$ cat config.mk
export PLATFORM = asap7
export DESIGN_NAME = score_level
export DESIGN_NICKNAME = d
export VERILOG_FILES = /design/src/rtl/score_level.sv
export SDC_FILE = /design/constraint.sdc
export NUM_CORES = 1
export LEC_CHECK = 0
export ABC_AREA = 1
export BUFFER_PORTS_ARGS = -buffer_cell BUFx2_ASAP7_75t_R
export CAP_MARGIN = 0
export CORE_MARGIN = 0.75
export CORE_UTILIZATION = 40
export CORNER = BC
export CTS_BUF_LIST = BUFx4_ASAP7_75t_R
export DETAILED_ROUTE_END_ITERATION = 6
export MAX_ROUTING_LAYER = M5
export SLEW_MARGIN = 20
export SYNTH_ARGS = -nofsm -noshare
export SYNTH_HDL_FRONTEND = slang
export SYNTH_SLANG_ARGS = --single-unit
$ cat constraint.sdc
# times in ps, capacitances in fF
create_clock -name CLOCK_50 -period 330 [get_ports CLOCK_50]
set_input_delay 0 -clock CLOCK_50 [delete_from_list [all_inputs] [get_ports CLOCK_50]]
set_output_delay 0 -clock CLOCK_50 [all_outputs]
set_load 10 [all_outputs]
$ cat src/rtl/score_level.sv
// score_level: line-clear scoring and thermometer level controller for the gravity tick generator.
// Optional back-to-back 4-line bonus when SCORE_LEVEL_B2B_EN is defined.
module score_level #(
  parameter int LINES_PER_LEVEL = 10,
  parameter int MAX_LEVEL = 5
) (
  input  logic        CLOCK_50,
  input  logic        resetn,
  input  logic        new_game,
  input  logic        clr_valid,
  input  logic [2:0]  clr_lines,
  output logic        clr_ready,
  output logic [4:0]  score,
  output logic [2:0]  level,
  output logic [9:0]  total_lines,
  output logic [15:0] points,
  output logic        level_up
);
  typedef enum logic [1:0] {IDLE, ADD, UPD} state_t;
  state_t state;
  logic [2:0] n_in, n_q, iter;
  logic [3:0] base_in, base_q;
  logic [5:0] lines_in_level;
  logic [16:0] pts_sum;
  logic [10:0] tot_sum;
  logic [6:0] lil_sum;
  assign n_in = clr_lines > 3'd4 ? 3'd4 : clr_lines;
`ifdef SCORE_LEVEL_B2B_EN
  logic b2b;
  assign base_in = n_in == 3'd4 ? (b2b ? 4'd12 : 4'd8) : {n_in, 1'b0} - 4'd1;
`else
  assign base_in = n_in == 3'd4 ? 4'd8 : {n_in, 1'b0} - 4'd1;
`endif
  assign pts_sum = {1'b0, points} + 17'(base_q);
  assign tot_sum = {1'b0, total_lines} + 11'(n_q);
  assign lil_sum = {1'b0, lines_in_level} + 7'(n_q);
  assign clr_ready = state == IDLE;
  always_ff @(posedge CLOCK_50) begin
    if (!resetn || new_game) begin
      state <= IDLE;
      n_q <= '0;
      base_q <= '0;
      iter <= '0;
      lines_in_level <= '0;
      score <= '0;
      level <= '0;
      total_lines <= '0;
      points <= '0;
      level_up <= 1'b0;
`ifdef SCORE_LEVEL_B2B_EN
      b2b <= 1'b0;
`endif
    end else begin
      level_up <= 1'b0;
      case (state)
        IDLE: if (clr_valid && n_in != 3'd0) begin
          n_q <= n_in;
          base_q <= base_in;
          iter <= level + 3'd1;
          state <= ADD;
        end
        ADD: begin
          points <= pts_sum[16] ? 16'hffff : pts_sum[15:0];
          iter <= iter - 3'd1;
          if (iter == 3'd1) state <= UPD;
        end
        UPD: begin
          total_lines <= tot_sum[10] ? 10'h3ff : tot_sum[9:0];
          if (level < 3'(MAX_LEVEL) && lil_sum >= 7'(LINES_PER_LEVEL)) begin
            level <= level + 3'd1;
            score <= {score[3:0], 1'b1};
            lines_in_level <= 6'(lil_sum - 7'(LINES_PER_LEVEL));
            level_up <= 1'b1;
          end else
            lines_in_level <= lil_sum > 7'(LINES_PER_LEVEL - 1) ? 6'(LINES_PER_LEVEL - 1) : 6'(lil_sum);
`ifdef SCORE_LEVEL_B2B_EN
          b2b <= n_q == 3'd4;
`endif
          state <= IDLE;
        end
        default: state <= IDLE;
      endcase
    end
  end
endmodule

After elaboration in Yosys (flattened, before gate mapping)

Cells that the tools add are included.

Register bits after elaboration: 53
Input port bits: 7
Output and inout port bits: 36

$add $sub $neg: 7
Order comparisons: 4
Equal/unequal tests: 6
Muxes and demuxes: 12
Bitwise gates (word level): 1
Reduce and logical (&&, ||, !) cells: 12

Operators by type and width:

| kind                  | count |
|---|---|
| $add A16 B4 Y17       | 1 |
| $mux W16              | 1 |
| $mux W6               | 2 |
| $add A10 B3 Y11       | 1 |
| $mux W10              | 1 |
| $reduce_and A2 Y1     | 4 |
| $add A6 B3 Y7         | 1 |
| $ge A7 B4 Y1 const B  | 1 |
| $gt A7 B4 Y1 const B  | 1 |
| $mux W3               | 2 |
| $pmux W3 S2           | 1 |
| $sub A6 B4 Y6 const B | 1 |
| $mux W2               | 2 |
| $mux W4               | 1 |
| $pmux W2 S2           | 1 |
| $sub A4 B1 Y4 const B | 1 |
| $add A3 B1 Y3 const B | 1 |
| $eq A3 B1 Y1 const B  | 1 |
| $eq A3 B3 Y1 const B  | 1 |
| $gt A3 B3 Y1 const B  | 1 |
| $lt A3 B3 Y1 const B  | 1 |
| $reduce_bool A3 Y1    | 1 |
| $sub A3 B1 Y3 const B | 1 |
| $eq A2 B1 Y1 const B  | 1 |
| 11 further kinds      | 12 |

Depth between registers and ports, before layout

Gate-level depths: netlist of the first run.

Word-level depth: 6
Depth in mapped cells: 12

Least setup slack after synthesis of the first run

OpenSTA, ideal clock, no wires.

Kind: register to register
From: register points[0]
To: register points[5]
Arrival time: 250.0 ps
Required time: 315.9 ps
Slack: 65.8 ps
Stages on the path, launching flop included: 11
Path buffers: 0
Clock period less this slack: 264.2 ps
Cell sequence: DFFHQNx1 -> INVx1 -> NAND2x1 -> FAx1 -> INVx1 -> AOI21x1 -> OAI21x1 -> NOR3x2 -> NAND2x2 -> OR4x1 -> NAND2x1

Word-level cells in the longest chain between the ends: 2

Ends and longest elaborated chain:

| element                | line | text |
|---|---|---|
| start, declared        | 16   | `output logic [15:0] points,` |
| start signal, assigned | 63   | `points <= pts_sum[16] ? 16'hffff : pts_sum[15:0];` |
| $add A16 B4 Y17        | 34   | `assign pts_sum = {1'b0, points} + 17'(base_q);` |
| $mux W16               | 63   |  |

No other way between the ends.
A chain may end at the register's enable or synchronous reset.

Final worst setup path of the first run

From: register lines_in_level[0]
To: register lines_in_level[4]

Word-level cells in the longest chain between the ends: 4
Elaborated cells between the ends (all ways): 7
Those cells by class: add/sub (2); order compare (2); mux (2); reduce/logical (1)

Ends and longest elaborated chain:

| element                                               | line   | text |
|---|---|---|
| start, declared                                       | 23     | `logic [5:0] lines_in_level;` |
| start signal, assigned                                | 72     | `lines_in_level <= 6'(lil_sum - 7'(LINES_PER_LEVEL));` |
| start signal, assigned                                | 75     | `lines_in_level <= lil_sum > 7'(LINES_PER_LEVEL - 1) ? 6'(LINES_PER_LEVEL - 1) : 6'(lil_sum);` |
| $add A6 B3 Y7 *                                       | 36     | `assign lil_sum = {1'b0, lines_in_level} + 7'(n_q);` |
| $gt A7 B4 Y1 / $ge A7 B4 Y1 (equally long branches)   | 75, 69 |  |
| $mux W6 / $logic_and A1 B1 Y1 (equally long branches) | 75, 69 |  |
| $mux W6 *                                             | 69     | `if (level < 3'(MAX_LEVEL) && lil_sum >= 7'(LINES_PER_LEVEL)) begin` |

Mark *: on every way between the ends. The rest lies on a longest branch, timed or not.

==> flow_summary.json, run 1 <==
{
  "power.total_mw": 0.411,
  "clockBufferDepth": 2,
  "area_growth_pct": 14.6,
  "p_comb_frac": 0.096,
  "reg2regPathDepth": 11,
  "pwr-share-seq": 0.600,
  "hold_viol_final": 0,
  "synth_nets": 398,
  "fin_util": 0.463,
  "drive_above_1_share": 0.304,
  "cp_top_family": "simple AND/OR/NAND/NOR gates",
  "outcome": "finished, final reports clean",
  "cts_sinks": 53,
  "r2r_slack_ps": 53,
  "min_period_over_period": 0.840,
  "fmax_mhz": 3610,
  "crit_arrival_ps": 316,
  "pre_cts_ws_ps": 64.5,
  "rsz0062_at_grt": "false",
  "dr.pass1.iters": 2,
  "place_congestion": 0.611,
  "cellLeakagePower_nw": 33.5,
  "io_buffers": 42,
  "r2r_start": "lines_in_level[0]$_SDFFE_PP0P_",
  "synthAdderAreaFrac": 0.0243,
  "cp_common_cell": "NAND2x2",
  "path_cells": "NOR2x1, INVx1, FAx1, BUFx3, INVx1, NAND2x2, NAND2x2, AOI21x1, NAND2x2, OAI21x1, BUFx2",
  "switching_share": 0.260,
  "start_util": 0.404,
  "synth_area_leader_cell": "DFFHQNx1",
  "grtUsageTotal": 0.0910,
  "grt_pass1_wl_mm": 1.40,
  "htree_levels": 2,
  "vias_per_cell": 6.07,
  "numCtsBuffers": 5,
  "overflow": 0,
  "hold_path_depth": 6,
  "cts_root_buf": "BUFx4",
  "netlist_instances": 386,
  "boundaryPins": 43,
  "clk_latency_ps": 44,
  "wl_per_cell_um": 1.54,
  "antenna_cells": 0,
  "dieHeight_um": 12.4,
  "power_density_nw_per_um2": 7560,
  "synth-xor-area-share": 0.0542,
  "final_common_cell": "INVx1",
  "cts_setup_buffers": 0,
  "ctsHoldBuffers": 17,
  "dp.cells": 502,
  "p_int_mw": 0.304,
  "critPathBufInv": 4,
  "fin_ws_ps": 52.6,
  "finalNonFillerCells": 527,
  "nNetsFinal": 458,
  "critical_path.max_fanout": 10,
  "layout_common_cells": "61 x INVx1, 59 x BUFx2, 53 x DFFHQNx1, 37 x NAND2x1, 36 x AOI21x1",
  "cp.required_ps": 368,
  "final.setup.tns_ps": 0,
  "r2r_end": "lines_in_level[4]$_SDFFE_PP0P_",
  "avgSynthCellArea_um2": 0.123,
  "yosysWarnings": 1,
  "cp_slowest_cell": "DFFHQNx1",
  "drt-total-wl_um": 811,
  "hpwl_um": 618,
  "place_area_um2": 52.3,
  "cap_violations": 0,
  "core_um2": 117,
  "synth_top_area_frac": 0.326,
  "ys_seq_elements": 53,
  "hp-start": "new_game",
  "clock_skew_ps": 2.56,
  "dr_total_vias": 3198,
  "ys_seq_area_frac": 0.326,
  "slew-limit-headroom": 0.628,
  "grt_pass1_vias": 3195,
  "std_cell_rows": 40,
  "cts_tree": "done",
  "die-area_um2": 153,
  "setup_viol": 0,
  "synthTopCellsByArea": "DFFHQNx1 33%, AOI21x1 8.9%, NAND2x1 6.8%",
  "synth-compound-area-share": 0.254,
  "drtAntennaViolNets": 0,
  "drt_iter0_drc": 91,
  "drc_errors": 0,
  "start_kind": "flip-flop",
  "worst_slew_pin_slew_ps": 119,
  "min_path_type": "input pin to flip-flop",
  "worst_ir_drop_vdd_v": 0.00364,
  "final_area_um2": 54.3,
  "hold_slack_ps": 6.11,
  "final-max-slew-violation-count": 0,
  "post_cts_resize_count": 0,
  "p_clk_frac": 0.305,
  "syn-cell-area_um2": 47.4,
  "fin_crit_ps": 277,
  "ys_types": 34,
  "die_w_um": 12.4,
  "crit_type": "flip-flop to flip-flop",
  "grt_max_degree": 24,
  "yosys.area_share.simple": 0.250,
  "synth_comb_area_leader": "compound AO/OA/AOI/OAI gates",
  "holdPathEnd": "lines_in_level[5]$_SDFFE_PP0P_",
  "p_switching_mw": 0.107,
  "critPathMaxStageDelay_ps": 49,
  "clk_pin_slew_worst_paths_ps": 22,
  "cp-end-kind": "flip-flop"
}
cell type report:
cell class	count	area, um^2
clock buffers	6	0.612
clock inverters	2	0.131
fillers	638	62.9
inverters	75	3.51
multi-input cells	248	27.6
flip-flops and latches	53	15.5
well taps	80	2.33
repair buffers	63	4.65
per-layer routing:
metal | vias up | wire length (um) | track usage
M2 | 1694 | 338 | 0.158
M6 | 0 | 0 | -
M4 | 39 | 44 | 0.0192
M1 | 1350 | - | -
M7 | - | 0 | -
M5 | 0 | 28 | 0.0245
M3 | 115 | 399 | 0.139
worst reg2reg max path: cells and delay by family (launching register included):
kind / cells / stage delay (ps)
AO/OA/AOI/OAI: 2 / 61
AND/OR/NAND/NOR: 4 / 70
adder cells (fa/ha/maj): 1 / 31
buffers and inverters: 4 / 60
flip-flops: 1 / 49
power groups by stage:
| stage | clock, mW | sequential [mW] | combinational, mW |
|---|---|---|---|
| 5_1_grt | 0.136 | 0.246 | 0.0413 |
| 3_5_place_dp | 0 | 0.256 | 0.0361 |
| 4_1_cts | 0.129 | 0.246 | 0.0397 |
| 3_3_place_gp | 0 | 0.256 | 0.0360 |
| 6_report | 0.125 | 0.246 | 0.0393 |
| 2_1_floorplan | 0 | 0.256 | 0.0301 |
logic make-up (layout without fill, tap and decap cells):
logic type               count (synthesis)  after routing
AND/OR/NAND/NOR                        117            117
buffers and inverters                   85            146
XOR/XNOR                                16             16
flip-flops                              53             53
AO/OA/AOI/OAI                          109            109
adder cells (fa/ha/maj)                  6              6
how the worst max path moves through the flow:
| stage | startpoint | end | slack, ps | depth (start not counted) |
|---|---|---|---|---|
| floorplan | points[0]$_SDFFE_PP0P_ | points[5]$_SDFFE_PP0P_ | 66 | 10 |
| global placement | lines_in_level[0]$_SDFFE_PP0P_ | lines_in_level[5]$_SDFFE_PP0P_ | 67 | 10 |
| detailed placement | lines_in_level[0]$_SDFFE_PP0P_ | lines_in_level[4]$_SDFFE_PP0P_ | 65 | 10 |
| CTS | lines_in_level[0]$_SDFFE_PP0P_ | lines_in_level[4]$_SDFFE_PP0P_ | 51 | 11 |
| global route | lines_in_level[0]$_SDFFE_PP0P_ | lines_in_level[4]$_SDFFE_PP0P_ | 42 | 11 |
| finish | lines_in_level[0]$_SDFFE_PP0P_ | lines_in_level[4]$_SDFFE_PP0P_ | 53 | 11 |
synth_stat cells:
library cell  instances
INVx1                61
DFFHQNx1             53
NAND2x1              37
AOI21x1              36
NOR2x1               28
AO21x1               27
OAI21x1              23
XOR2x2               14
AND2x2               12
INVx2                12
OA21x2               12
NAND3x1              11
AND3x1               10
BUFx2                 9
OR4x1                 6
FAx1                  5
NAND2x2               5
AND4x1                2
AND5x1                2
AO22x1                2
AO32x1                2
INVx3                 2
OA211x2               2
OAI22x1               2
XNOR2x2               2
AOI211x1              1
AOI22x1               1
BUFx6f                1
MAJx2                 1
NOR2x2                1
NOR3x1                1
NOR3x2                1
OA31x2                1
OR3x1                 1
state kept, by name (all words and copies together) (netlist names):
signal          cells
lines_in_level      6
iter                3
level_up            1
level               3
state               2
score               5
base_q              4
points             16
total_lines        10
n_q                 3
Note: power is estimated with default switching activity, not from simulation.
==> inputs of run 2 (changes only) <==
clock period = 290 ps   (was 330 ps; I/O delays follow)
==> flow_summary.json, run 2 (same netlist as run 1, synthesis figures left out) <==
{
  "outcome": "finished, final reports clean",
  "die-area_um2": 153,
  "post_cts_resize_count": 0,
  "wl_per_cell_um": 1.55,
  "grt_pass1_vias": 3148,
  "reg_top3": "points x16, total_lines x10, lines_in_level x6",
  "worst_slew_pin_slew_ps": 108,
  "io_buffers": 42,
  "final-max-slew-violation-count": 0,
  "p_clk_frac": 0.320,
  "start_util": 0.404,
  "switching_share": 0.249,
  "final_area_um2": 54.5,
  "boundaryPins": 43,
  "crit_arrival_ps": 298,
  "overflow": 0,
  "cp_top_family": "buffers and inverters",
  "cp_slowest_cell": "DFFHQNx1",
  "drive_above_1_share": 0.306,
  "slew-limit-headroom": 0.661,
  "worst_ir_drop_vdd_v": 0.00464,
  "cp.required_ps": 323,
  "p_switching_mw": 0.119,
  "drt_iter0_drc": 75,
  "top_register": "points",
  "final.setup.tns_ps": 0,
  "finalNonFillerCells": 528,
  "cap_violations": 0,
  "p_int_mw": 0.359,
  "critPathBufInv": 3,
  "clockBufferDepth": 2,
  "layout_common_cells": "61 x INVx1, 57 x BUFx2, 53 x DFFHQNx1, 37 x NAND2x1, 36 x AOI21x1",
  "cts_sinks": 53,
  "area_growth_pct": 15.0,
  "dp.cells": 505,
  "critPathMaxStageDelay_ps": 49,
  "min_period_over_period": 0.914,
  "dr.pass1.iters": 4,
  "drtAntennaViolNets": 0,
  "antenna_cells": 0,
  "cp-end-kind": "flip-flop",
  "numCtsBuffers": 5,
  "grtUsageTotal": 0.0924,
  "clk_pin_slew_worst_paths_ps": 22,
  "drc_errors": 0,
  "core_um2": 117,
  "clock_skew_ps": 2.79,
  "hold_viol_final": 0,
  "die_w_um": 12.4,
  "dr_total_vias": 3189,
  "cts_tree": "done",
  "power_density_nw_per_um2": 8780,
  "p_comb_frac": 0.094,
  "cts_root_buf": "BUFx4",
  "final_common_cell": "INVx1",
  "std_cell_rows": 40,
  "cts_setup_buffers": 0,
  "drt-total-wl_um": 816,
  "fin_crit_ps": 265,
  "critical_path.max_fanout": 8,
  "rsz0062_at_grt": "false",
  "largest_reg_flops": 16,
  "path_cells": "NOR2x1, INVx1, FAx1, INVx1, NAND2x2, NAND2x2, AOI21x1, BUFx3, NAND3x1, AOI21x1",
  "fmax_mhz": 3770,
  "hpwl_um": 631,
  "place_congestion": 0.622,
  "dieHeight_um": 12.4,
  "vias_per_cell": 6.04,
  "grt_max_degree": 23,
  "nNetsFinal": 459,
  "clk_latency_ps": 45,
  "setup_viol": 0,
  "htree_levels": 2,
  "crit_type": "flip-flop to flip-flop",
  "pwr-share-seq": 0.585,
  "min_path_type": "input pin to flip-flop",
  "grt_pass1_wl_mm": 1.41,
  "cellLeakagePower_nw": 33.8,
  "place_area_um2": 52.6,
  "start_kind": "flip-flop"
}
## run 2: cell types whose count changed in the layout (fill, tap and decap cells not counted), sizes merged
cell	before	now
BUF	69	72
INV	77	75
## run 2: tightest hold or removal path: stages
cell and delay (ps):
BUFx2 10, BUFx2 13, BUFx2 13, OR4x1 11, BUFx2 12, OAI21x1 5
## run 2: worst paths after layout
check,end,depth (start not counted),slack (ps),startpoint
worst min-delay path,lines_in_level[5]$_SDFFE_PP0P_,6,5,new_game
worst min register to register,score[0]$_SDFFE_PP0P_,1,35,score[0]$_SDFFE_PP0P_
worst max register to register,level[2]$_SDFFE_PP0P_,10,25,lines_in_level[0]$_SDFFE_PP0P_
worst max-delay path,level[2]$_SDFFE_PP0P_,10,25,lines_in_level[0]$_SDFFE_PP0P_
## run 2: power by group through the flow
stage / Combinational, mW / Clock, mW / Sequential, mW
3_3_place_gp: 0.0418 / 0 / 0.291
6_report: 0.0452 / 0.153 / 0.280
2_1_floorplan: 0.0342 / 0 / 0.291
3_5_place_dp: 0.0418 / 0 / 0.291
4_1_cts: 0.0453 / 0.158 / 0.280
5_1_grt: 0.0473 / 0.166 / 0.280
## run 2: area by class of cell
cell class / count / area (um^2)
clock buffers: 8 / 0.816
inverters: 75 / 3.51
well taps: 80 / 2.33
flip-flops and latches: 53 / 15.5
multi-input cells: 248 / 27.6
repair buffers: 64 / 4.77
fillers: 644 / 62.8
## run 2: stage by stage
stage          utilization  power, mW  worst slack [ps]  hold WS (ps)
2_1_floorplan            -      0.325              25.8          6.15
3_3_place_gp         0.448      0.333              30.3          21.9
3_5_place_dp         0.448      0.333              29.2          21.7
4_1_cts              0.465      0.483              25.2          3.72
5_1_grt              0.465      0.493              15.2          4.88
6_report             0.465      0.478              24.9          5.24
## run 2: routing by layer
metal / global-route usage / share of wire / routed length, um
M2: 0.159 / 0.41 / 334
M3: 0.143 / 0.51 / 416
M4: 0.0237 / 0.048 / 39
M5: 0.0210 / 0.031 / 25
M6: - / 0 / 0
M7: - / 0 / 0
## run 2: repair_timing
action / 4_1_cts / 5_1_grt
setup endpoints to repair: 0 / 0
endpoints found under the hold margin: 8 / 0
hold buffers: 15 / 0
